**src/rtl/imem_loader.sv**
```systemverilog
// Framed byte-stream loader for the instruction memory: big-endian words written from address 0.
// Optional trailing checksum byte enabled by defining IMEM_LOADER_CHECKSUM_EN.
module imem_loader #(
  parameter int ADDR_W = 10,
  parameter int DEPTH  = 1024
) (
  input  logic              il_in_clk,
  input  logic              il_in_rst,
  input  logic              il_in_start,
  input  logic [7:0]        il_in_byte,
  input  logic              il_in_valid,
  output logic              il_out_ready,
  output logic [ADDR_W-1:0] il_out_addr,
  output logic [31:0]       il_out_data,
  output logic              il_out_wren,
  output logic              il_out_cpu_hold,
  output logic              il_out_busy,
  output logic              il_out_done,
  output logic              il_out_error
);

  localparam logic [2:0] IDLE   = 3'd0;
  localparam logic [2:0] HDR_HI = 3'd1;
  localparam logic [2:0] HDR_LO = 3'd2;
  localparam logic [2:0] DATA   = 3'd3;
  localparam logic [2:0] WRITE  = 3'd4;
  localparam logic [2:0] CHECK  = 3'd5;
  localparam logic [2:0] DONE   = 3'd6;
  localparam logic [2:0] ERROR  = 3'd7;

  localparam logic [16:0] DEPTH_L = 17'(DEPTH);

  logic [2:0]        state_q, state_d;
  logic [15:0]       count_q, count_d;
  logic [ADDR_W:0]   words_q, words_d;
  logic [ADDR_W-1:0] addr_q, addr_d;
  logic [31:0]       data_q, data_d;
  logic [1:0]        byte_cnt_q, byte_cnt_d;
`ifdef IMEM_LOADER_CHECKSUM_EN
  logic [7:0]        sum_q, sum_d;
`endif

  logic              accept;
  logic [15:0]       hdr_n;
  logic [ADDR_W:0]   words_inc;
  logic              last_word;

  assign accept    = il_in_valid && il_out_ready;
  assign hdr_n     = {count_q[15:8], il_in_byte};
  assign words_inc = words_q + 1'b1;
  assign last_word = (32'(words_inc) == 32'(count_q));

  always_comb begin
    state_d    = state_q;
    count_d    = count_q;
    words_d    = words_q;
    addr_d     = addr_q;
    data_d     = data_q;
    byte_cnt_d = byte_cnt_q;
`ifdef IMEM_LOADER_CHECKSUM_EN
    sum_d      = sum_q;
`endif
    case (state_q)
      IDLE, DONE, ERROR: begin
        if (il_in_start) begin
          state_d    = HDR_HI;
          words_d    = '0;
          addr_d     = '0;
          byte_cnt_d = '0;
`ifdef IMEM_LOADER_CHECKSUM_EN
          sum_d      = '0;
`endif
        end
      end
      HDR_HI: begin
        if (accept) begin
          count_d = {il_in_byte, 8'h00};
          state_d = HDR_LO;
        end
      end
      HDR_LO: begin
        if (accept) begin
          count_d = hdr_n;
          if (hdr_n == 16'd0 || {1'b0, hdr_n} > DEPTH_L) state_d = ERROR;
          else                                           state_d = DATA;
        end
      end
      DATA: begin
        if (accept) begin
          data_d     = {data_q[23:0], il_in_byte};
          byte_cnt_d = byte_cnt_q + 2'd1;
`ifdef IMEM_LOADER_CHECKSUM_EN
          sum_d      = sum_q + il_in_byte;
`endif
          if (byte_cnt_q == 2'd3) state_d = WRITE;
        end
      end
      WRITE: begin
        // The address may wrap after the final word; it is cleared before the next frame.
        addr_d  = addr_q + 1'b1;
        words_d = words_inc;
        if (last_word) begin
`ifdef IMEM_LOADER_CHECKSUM_EN
          state_d = CHECK;
`else
          state_d = DONE;
`endif
        end else begin
          state_d = DATA;
        end
      end
      CHECK: begin
`ifdef IMEM_LOADER_CHECKSUM_EN
        if (accept) state_d = (il_in_byte == sum_q) ? DONE : ERROR;
`else
        state_d = ERROR;
`endif
      end
      default: state_d = IDLE;
    endcase
  end

  always_ff @(posedge il_in_clk or negedge il_in_rst) begin
    if (!il_in_rst) begin
      state_q    <= IDLE;
      count_q    <= '0;
      words_q    <= '0;
      addr_q     <= '0;
      data_q     <= '0;
      byte_cnt_q <= '0;
`ifdef IMEM_LOADER_CHECKSUM_EN
      sum_q      <= '0;
`endif
    end else begin
      state_q    <= state_d;
      count_q    <= count_d;
      words_q    <= words_d;
      addr_q     <= addr_d;
      data_q     <= data_d;
      byte_cnt_q <= byte_cnt_d;
`ifdef IMEM_LOADER_CHECKSUM_EN
      sum_q      <= sum_d;
`endif
    end
  end

  assign il_out_ready    = (state_q == HDR_HI) || (state_q == HDR_LO) ||
                           (state_q == DATA)   || (state_q == CHECK);
  assign il_out_busy     = il_out_ready || (state_q == WRITE);
  assign il_out_wren     = (state_q == WRITE);
  assign il_out_addr     = addr_q;
  assign il_out_data     = data_q;
  assign il_out_done     = (state_q == DONE);
  assign il_out_error    = (state_q == ERROR);
  assign il_out_cpu_hold = il_out_busy || il_out_error;

endmodule

```
**config.mk**
```make
export PLATFORM = ihp-sg13g2
export DESIGN_NAME = imem_loader
export DESIGN_NICKNAME = d
export VERILOG_FILES = /design/src/rtl/imem_loader.sv
export SDC_FILE = /design/constraint.sdc
export NUM_CORES = 1
export LEC_CHECK = 0
export ABC_CLOCK_PERIOD_IN_PS = 2300
export BUFFER_PORTS_ARGS = -buffer_cell sg13g2_buf_2
export CAP_MARGIN = 40
export CORE_MARGIN = 20
export CORE_UTILIZATION = 45
export DETAILED_ROUTE_END_ITERATION = 10
export PLACE_DENSITY = 0.67
export SETUP_SLACK_MARGIN = 0.1
export SLEW_MARGIN = 20
export SYNTH_ARGS = -nofsm -noshare
export SYNTH_HDL_FRONTEND = slang
export SYNTH_SLANG_ARGS = --single-unit
```
**constraint.sdc**
```tcl
create_clock -name il_in_clk -period 2.3 [get_ports il_in_clk]
set_clock_uncertainty 0.1 [all_clocks]
set_input_delay 0.23 -clock il_in_clk [delete_from_list [all_inputs] [get_ports il_in_clk]]
set_output_delay 0.23 -clock il_in_clk [all_outputs]
set_load 0.01 [all_outputs]
```
**ihp-sg13g2_excerpts/config.mk**
```make
# Some lines of ihp-sg13g2/config.mk
# The design's config.mk overrides what is set with ?=.
export DONT_USE_CELLS += \
sg13g2_lgcp_1 \
sg13g2_sighold \
sg13g2_slgcp_1 \
sg13g2_dfrbp_2
export IO_PLACER_V ?= Metal2
export IO_PLACER_H ?= Metal3
export CORE_MARGIN ?= 17.5
export PLACE_DENSITY ?= 0.65
export MIN_ROUTING_LAYER    ?= Metal2
export MAX_ROUTING_LAYER    ?= Metal5
```
**ihp-sg13g2_excerpts/tech.lef**
```lef
# Some lines of ihp-sg13g2/lef/sg13g2_tech.lef
LAYER Metal2
  TYPE ROUTING ;
  DIRECTION VERTICAL ;
  PITCH 0.48 ;
  WIDTH 0.20 ;
END Metal2
LAYER Metal3
  TYPE ROUTING ;
  DIRECTION HORIZONTAL ;
  PITCH 0.42 ;
  WIDTH 0.20 ;
END Metal3
LAYER Metal4
  TYPE ROUTING ;
  DIRECTION VERTICAL ;
  PITCH 0.48 ;
  WIDTH 0.20 ;
END Metal4
LAYER Metal5
  TYPE ROUTING ;
  DIRECTION HORIZONTAL ;
  PITCH 0.42 ;
  WIDTH 0.20 ;
END Metal5
# Some lines of ihp-sg13g2/lef/sg13g2_stdcell.lef
SITE CoreSite
  CLASS CORE ;
  SIZE 0.48 BY 3.78 ;
END CoreSite
```
**ihp-sg13g2_excerpts/setRC.tcl**
```tcl
# Some lines of ihp-sg13g2/setRC.tcl
# Resistance in kohm and capacitance in pF, per um of wire. Final timing uses extracted values instead.
set_layer_rc -layer Metal2 -resistance 2.53519E-03 -capacitance 1.69121E-04
set_layer_rc -layer Metal3 -resistance 1.54329E-03 -capacitance 1.82832E-04
set_layer_rc -layer Metal4 -resistance 6.31424E-04 -capacitance 1.66454E-04
set_layer_rc -layer Metal5 -resistance 6.84051E-04 -capacitance 8.57431E-05
set_wire_rc -signal -resistance 2.07259E-03 -capacitance 1.73072E-04
set_wire_rc -clock -resistance 2.48603E-03 -capacitance 1.44812E-04
```
**ihp-sg13g2_excerpts/cells.lib**
```liberty
/* An excerpt, not the whole library; the values are those that the flow read. It holds, for a
   selection of cell families, the type with the most instances after synthesis. Some cells of the
   worst setup path after synthesis are included. Delay tables are given for some arcs of that path.
   The other tables are samples, cut to their first index points. Other cells, attributes and tables
   are omitted. */
/* ihp-sg13g2/lib/sg13g2_stdcell_typ_1p20V_25C.lib */
library (sg13g2_stdcell_typ_1p20V_25C) {
  delay_model : table_lookup;
  capacitive_load_unit (1,pf);
  leakage_power_unit : "1pW";
  time_unit : "1ns";
  voltage_unit : "1V";
  nom_temperature : 25;
  nom_voltage : 1.2;
  operating_conditions (sg13g2_stdcell_typ_1p20V_25C) {
    process : 1;
    temperature : 25;
    voltage : 1.2;
  }
  lu_table_template (TIMING_DELAY_7x7ds1) {
    variable_1 : input_net_transition;
    variable_2 : total_output_net_capacitance;
  }
  power_lut_template (passive_POWER_7x1ds1) {
    variable_1 : input_transition_time;
  }
  cell (sg13g2_dfrbpq_1) {
    area : 48.9888;
    cell_leakage_power : 510.516;
    pin (Q) {
      direction : "output";
      function : "IQ";
      max_capacitance : 0.3;
    }
    pin (CLK) {
      direction : "input";
      capacitance : 0.00276968;
      internal_power () {
        rise_power (passive_POWER_7x1ds1) {
          index_1 ("0.0186, 0.0966");
          values ( \
            "0.0110468, 0.0106605" \
          );
        }
      }
    }
    pin (D) {
      direction : "input";
      capacitance : 0.00141962;
    }
    pin (RESET_B) {
      direction : "input";
      capacitance : 0.00508666;
    }
    ff (IQ,IQN) {
      clear : "RESET_B'";
      clocked_on : "CLK";
      next_state : "D";
    }
  }
  cell (sg13g2_mux2_1) {
    area : 18.144;
    cell_leakage_power : 246.339;
    pin (X) {
      direction : "output";
      function : "(!S*A0)+(S*A1)";
      max_capacitance : 0.3;
    }
    pin (A0) {
      direction : "input";
      capacitance : 0.00278055;
    }
    pin (A1) {
      direction : "input";
      capacitance : 0.00288461;
    }
    pin (S) {
      direction : "input";
      capacitance : 0.00505031;
    }
  }
  cell (sg13g2_nand2_1) {
    area : 7.2576;
    cell_leakage_power : 81.2456;
    pin (Y) {
      direction : "output";
      function : "!(A*B)";
      max_capacitance : 0.3;
    }
    pin (A) {
      direction : "input";
      capacitance : 0.00288593;
    }
    pin (B) {
      direction : "input";
      capacitance : 0.00297812;
    }
  }
  cell (sg13g2_nand2b_1) {
    area : 9.072;
    pin (Y) {
      direction : "output";
      function : "!(!A_N*B)";
      max_capacitance : 0.3;
      timing () {
        related_pin : "A_N";
        timing_sense : positive_unate;
        timing_type : combinational;
        cell_rise (TIMING_DELAY_7x7ds1) {
          index_1 ("0.0186, 0.0966, 0.174, 0.3294, 0.6408, 1.263, 2.5074");
          index_2 ("0.001, 0.0234, 0.039, 0.0648, 0.108, 0.18, 0.3");
          values ( \
            "0.0520899, 0.117563, 0.161084, 0.23316, 0.35317, 0.5536, 0.887144", \
            "0.0854411, 0.151485, 0.195193, 0.267197, 0.387421, 0.587662, 0.921631", \
            "0.106475, 0.173123, 0.216762, 0.288729, 0.409, 0.609352, 0.943071", \
            "0.136113, 0.205001, 0.248552, 0.320037, 0.440378, 0.640785, 0.97438", \
            "0.176159, 0.251246, 0.294552, 0.365985, 0.48575, 0.68581, 1.01954", \
            "0.230913, 0.318409, 0.361631, 0.432675, 0.552261, 0.75204, 1.08467", \
            "0.301708, 0.409804, 0.456663, 0.529058, 0.649462, 0.848381, 1.18183" \
          );
        }
      }
    }
    pin (A_N) {
      direction : "input";
      capacitance : 0.00224218;
    }
    pin (B) {
      direction : "input";
      capacitance : 0.00302537;
    }
  }
  cell (sg13g2_nor2_1) {
    area : 7.2576;
    cell_leakage_power : 82.9235;
    pin (Y) {
      direction : "output";
      function : "!(A+B)";
      max_capacitance : 0.3;
    }
    pin (A) {
      direction : "input";
      capacitance : 0.00304068;
    }
    pin (B) {
      direction : "input";
      capacitance : 0.00291906;
    }
  }
  cell (sg13g2_nor4_2) {
    area : 21.7728;
    pin (Y) {
      direction : "output";
      function : "!(A+B+C+D)";
      max_capacitance : 0.6;
      timing () {
        related_pin : "C";
        timing_sense : negative_unate;
        timing_type : combinational;
        cell_rise (TIMING_DELAY_7x7ds1) {
          index_1 ("0.0186, 0.0966, 0.174, 0.3294, 0.6408, 1.263, 2.5074");
          index_2 ("0.001, 0.0468, 0.078, 0.1296, 0.216, 0.36, 0.6");
          values ( \
            "0.0914896, 0.366506, 0.550948, 0.855455, 1.36546, 2.2153, 3.6316", \
            "0.115165, 0.392629, 0.577629, 0.883228, 1.39341, 2.24354, 3.6603", \
            "0.13108, 0.416917, 0.602156, 0.908036, 1.41844, 2.26848, 3.6865", \
            "0.153907, 0.466131, 0.653109, 0.959166, 1.47017, 2.32141, 3.73868", \
            "0.184139, 0.555214, 0.753106, 1.06475, 1.57717, 2.42881, 3.84633", \
            "0.230443, 0.693614, 0.92144, 1.25852, 1.78741, 2.64101, 4.05772", \
            "0.308915, 0.898428, 1.17894, 1.57503, 2.16212, 3.05847, 4.48963" \
          );
        }
      }
    }
    pin (A) {
      direction : "input";
      capacitance : 0.00575888;
    }
    pin (B) {
      direction : "input";
      capacitance : 0.00571716;
    }
    pin (C) {
      direction : "input";
      capacitance : 0.00567206;
    }
    pin (D) {
      direction : "input";
      capacitance : 0.00553397;
    }
  }
  cell (sg13g2_o21ai_1) {
    area : 9.072;
    cell_leakage_power : 126.64;
    pin (Y) {
      direction : "output";
      function : "!((A1+A2)*B1)";
      max_capacitance : 0.3;
    }
    pin (A1) {
      direction : "input";
      capacitance : 0.00337155;
    }
    pin (A2) {
      direction : "input";
      capacitance : 0.0033406;
    }
    pin (B1) {
      direction : "input";
      capacitance : 0.00320963;
    }
  }
}
```
# ---- The excerpt's cells in the synthesized netlist
# cell n area_um2
set synth_cell_usage {}
lappend synth_cell_usage {dfrbpq_1 74 3625.2}
lappend synth_cell_usage {mux2_1 45 816.5}
lappend synth_cell_usage {o21ai_1 36 326.6}
lappend synth_cell_usage {nand2_1 28 203.2}
lappend synth_cell_usage {nor2_1 27 196.0}
lappend synth_cell_usage {nand2b_1 7 63.5}
lappend synth_cell_usage {nor4_2 2 43.5}
lappend synth_cell_usage {{types not in the excerpt (29)} 119 1280.6}
lappend synth_cell_usage {{all cells} 338 6555.0}

# ---- Worst setup path after synthesis, arc by arc
# No wires, ideal clock.
dict set report synth_path_start {
  path_kind {register to register}
  launch_clock_arrival_ns 0.0000
}
# cell pins edges input_slew_ns fanout output_load_pF cell_delay_ns
set synth_arcs {}
lappend synth_arcs {dfrbpq_1 CLK->Q rise->rise 0.0000 8 0.0228 0.2108}
lappend synth_arcs {nand3_1 B->Y rise->fall 0.1010 1 0.0036 0.0967}
lappend synth_arcs {buf_4 A->X fall->fall 0.0665 7 0.0234 0.1011}
lappend synth_arcs {nor4_2 C->Y fall->rise 0.0341 5 0.0174 0.1947}
lappend synth_arcs {mux2_2 S->X rise->fall 0.2163 1 0.0030 0.2263}
lappend synth_arcs {nor4_1 C->Y fall->rise 0.0371 1 0.0026 0.1221}
lappend synth_arcs {and3_1 C->X rise->rise 0.1084 2 0.0057 0.1513}
lappend synth_arcs {nand2b_1 A_N->Y rise->rise 0.0433 1 0.0014 0.0638}
dict set report synth_path_end {
  arrival_ns 1.1669
  t_required_ns 2.0822
  path_slack_ns 0.9153
}

==> impl_metrics.json <==
{
  "busiest_layer": "Metal2",
  "fill_cells": 761,
  "cts_tree": "built",
  "worstPathCellList": "nand3_1 -> nor4_2 -> mux2_2 -> nor4_1 -> and3_1 -> nand2b_1",
  "ctsHtreeMaxLevel": 4,
  "start_util": 0.4643,
  "status": "complete, but fails checks",
  "area_delta_synth_final_pct": 15.91,
  "drt_first_pass_iters": 4,
  "cts.clk_slew.worst_paths_ns": 0.03,
  "vias": 2748,
  "drc": 0,
  "regArea_um2": 3625,
  "cts.sinks": 74,
  "cts-root-buf": "buf_4",
  "p_leak_nw": 454.5,
  "grt-ovfl-total": 0,
  "holdPathEnd": "il_out_data[7]",
  "wl_metal4_um": 233,
  "fin_setup_tns_ns": 0,
  "multi_input_area_um2": 2751,
  "layoutNonFillerInstCount": 435,
  "finalSetupViolations": 0,
  "first_global_vias": 2862,
  "antenna_found_initial": 0,
  "hold_depth": 2,
  "max_freq_mhz": 593.0,
  "nets": 443,
  "crit_family": "simple AND/OR/NAND/NOR gates",
  "vdd_drop_max_v": 0.007630,
  "row_count": 31,
  "drt_iter0_drc": 104,
  "reg2reg_from": "words_q[0]",
  "grt_max_degree": 17,
  "reg2regPathDepth": 6,
  "postRouteAntennaNets": 0,
  "dp_cells": 412,
  "end_kind": "register",
  "post-cts-setup-buffers": 0,
  "clock_latency_ns": 0.33,
  "critPathMaxStageDelay_ns": 0.30,
  "use_metal2": 0.1672,
  "power_density_nw_per_um2": 631.1,
  "core_area_um2": 14120,
  "crit_arrival_ns": 1.80,
  "critPathBufInv": 0,
  "syn_inst": 338,
  "cts-resized-gates": 0,
  "viasPerCell": 6.317,
  "grt_util_metal4": 0,
  "portBuffers": 59,
  "ys_seq_elements": 74,
  "tightest_slew_ns": 0.3601,
  "drive_above_1_share": 0.2023,
  "cts_hold_buf": 0,
  "crit_type": "register to register",
  "rsz0062_at_grt": "false",
  "period_share": 0.7332,
  "slew_headroom": 0.8564,
  "wl_metal3_mm": 5.076,
  "start_kind": "register",
  "finalHoldViolations": 0,
  "syn_nets": 350,
  "synth.distinct_cells": 36,
  "violations": "max-fanout violations",
  "tapCellCount": 0,
  "die_area_um2": 25820,
  "fp.dieH_um": 160.7,
  "drv_fanout": 1,
  "die_x_um": 160.7,
  "num_antenna_cells": 0,
  "io_pins": 60,
  "wl_per_cell_um": 27.39,
  "routabilityCongestion": 0.4963,
  "metal2Wirelength_mm": 6.604,
  "maxCapViolCount": 0,
  "crit_slowest_cell": "nor4_2",
  "wirelength_mm": 11.91,
  "dp_hpwl_mm": 8.968,
  "cp_max_fo": 8,
  "synth_area_um2": 6555,
  "syn_avg_cell_area_um2": 19.39,
  "use_metal3": 0.09848,
  "worstHoldStart": "il_in_byte[7]",
  "reg2reg_slack_ns": 0.61,
  "seq_area_frac_synth": 0.5530,
  "clock_path_buffers": 2,
  "grt_pass1_wl_mm": 18.96,
  "r2r_end": "state_q[2]",
  "cts_made_buffers": 17,
  "period_minus_slack_ns": 1.686,
  "crit_required_ns": 2.41,
  "synth_warnings": 1,
  "grt_use_total": 0.06436,
  "hold_class": "primary input to register",
  "drv_slew": 0
}
-- metrics by stage --
stage	setup WS, ns	total power, mW	hold slack [ns]	util	area (um^2)
after floorplan	0.9153	3.444	0.1785	-	6555
after global placement	0.6940	3.920	0.1994	0.5082	7174
after detailed placement	0.6469	3.946	0.2038	0.5082	7174
after CTS	0.6330	4.829	0.01677	0.5382	7599
after global routing	0.4953	5.043	0.01359	0.5382	7599
final	0.6137	4.795	0.02687	0.5382	7599
-- sequential cells by signal (all words and copies together) (netlist names) --
name / cells
words_q: 11
il_out_data: 32
state_q: 3
il_out_addr: 10
byte_cnt_q: 2
count_q: 16
-- area by class of cell --
| type | instances | area share |
|---|---|---|
| repair buffers | 87 | 0.09766 |
| inverters | 10 | 0.007402 |
| clock inverters | 6 | 0.004298 |
| clock buffers | 17 | 0.05158 |
| multi-input cells | 241 | 0.3620 |
| flip-flops and latches | 74 | 0.4771 |
-- worst max path at each step --
stage	from	endpoint	slack [ns]	cells past startpoint
2_1_floorplan	words_q[0]	state_q[2]	0.92	7
5_1_grt	words_q[0]	state_q[2]	0.50	6
3_5_place_dp	words_q[0]	state_q[2]	0.65	6
3_3_place_gp	words_q[0]	state_q[2]	0.69	6
6_report	words_q[0]	state_q[2]	0.61	6
4_1_cts	words_q[0]	state_q[2]	0.63	6
-- power breakdown --
part	internal, mW	switching (mW)
logic	0.650	0.615
clock network	0.531	0.347
registers	2.40	0.255
total	3.58	1.22
-- cells in the final DEF, fill, tap and decap left out, drive strengths merged --
master and instances:
a21oi 14, nor3 9, nand3 11, nor2b 2
xor2 7, mux2 46, a22oi 10, dfrbpq 74
or2 2, nor4 5, o21ai 36, nand4 2
buf 104, nor2 29, inv 16, and4 1
xnor2 11, and2 3, nand2 29, or4 2
and3 5, nand3b 1, a221oi 2, nand2b 7
a21o 7
-- routing by layer --
metal	vias to the layer above	share of wire
Metal5	-	0
Metal1	1442	-
Metal3	47	0.43
Metal4	0	0.020
Metal2	1259	0.55
-- cell families (layout without fill, tap and decap cells) --
kind of cell / Yosys count / in the layout / share of synthesized area
DFF: 74 / 74 / 0.5530
and+or+nand+nor: 108 / 108 / 0.1475
AOI/OAI and AO/OA: 69 / 69 / 0.1046
xor gates and xnor gates: 18 / 18 / 0.03986
buffers and inverters: 23 / 120 / 0.02740
muxes: 46 / 46 / 0.1276
-- synthesized netlist by cell type (all sizes together) --
cell type,instances,area [um^2]
or2,2,19.96
nand3,11,99.79
a22oi,10,108.5
nor4,5,76.20
a21oi,14,132.5
nor3,9,88.91
xor2,7,101.6
nand2b,7,63.50
a221oi,2,29.03
and3,5,63.50
xnor2,11,159.7
nor2,29,217.7
and2,3,27.22
nand2,29,214.1
or4,2,29.03
mux2,46,836.4
a21o,7,88.91
and4,1,14.52
inv,10,56.25
buf,13,123.4
nand4,2,21.77
dfrbpq,74,3625
o21ai,36,326.6
nor2b,2,18.14
nand3b,1,12.70
-- worst reg2reg max path, stage by stage (launching register included) --
cell and delay [ns]:
dfrbpq_1 0.25, nand3_1 0.28, nor4_2 0.30, mux2_2 0.24, nor4_1 0.14, and3_1 0.18
nand2b_1 0.08
Note: power is estimated with default switching activity, not from simulation.
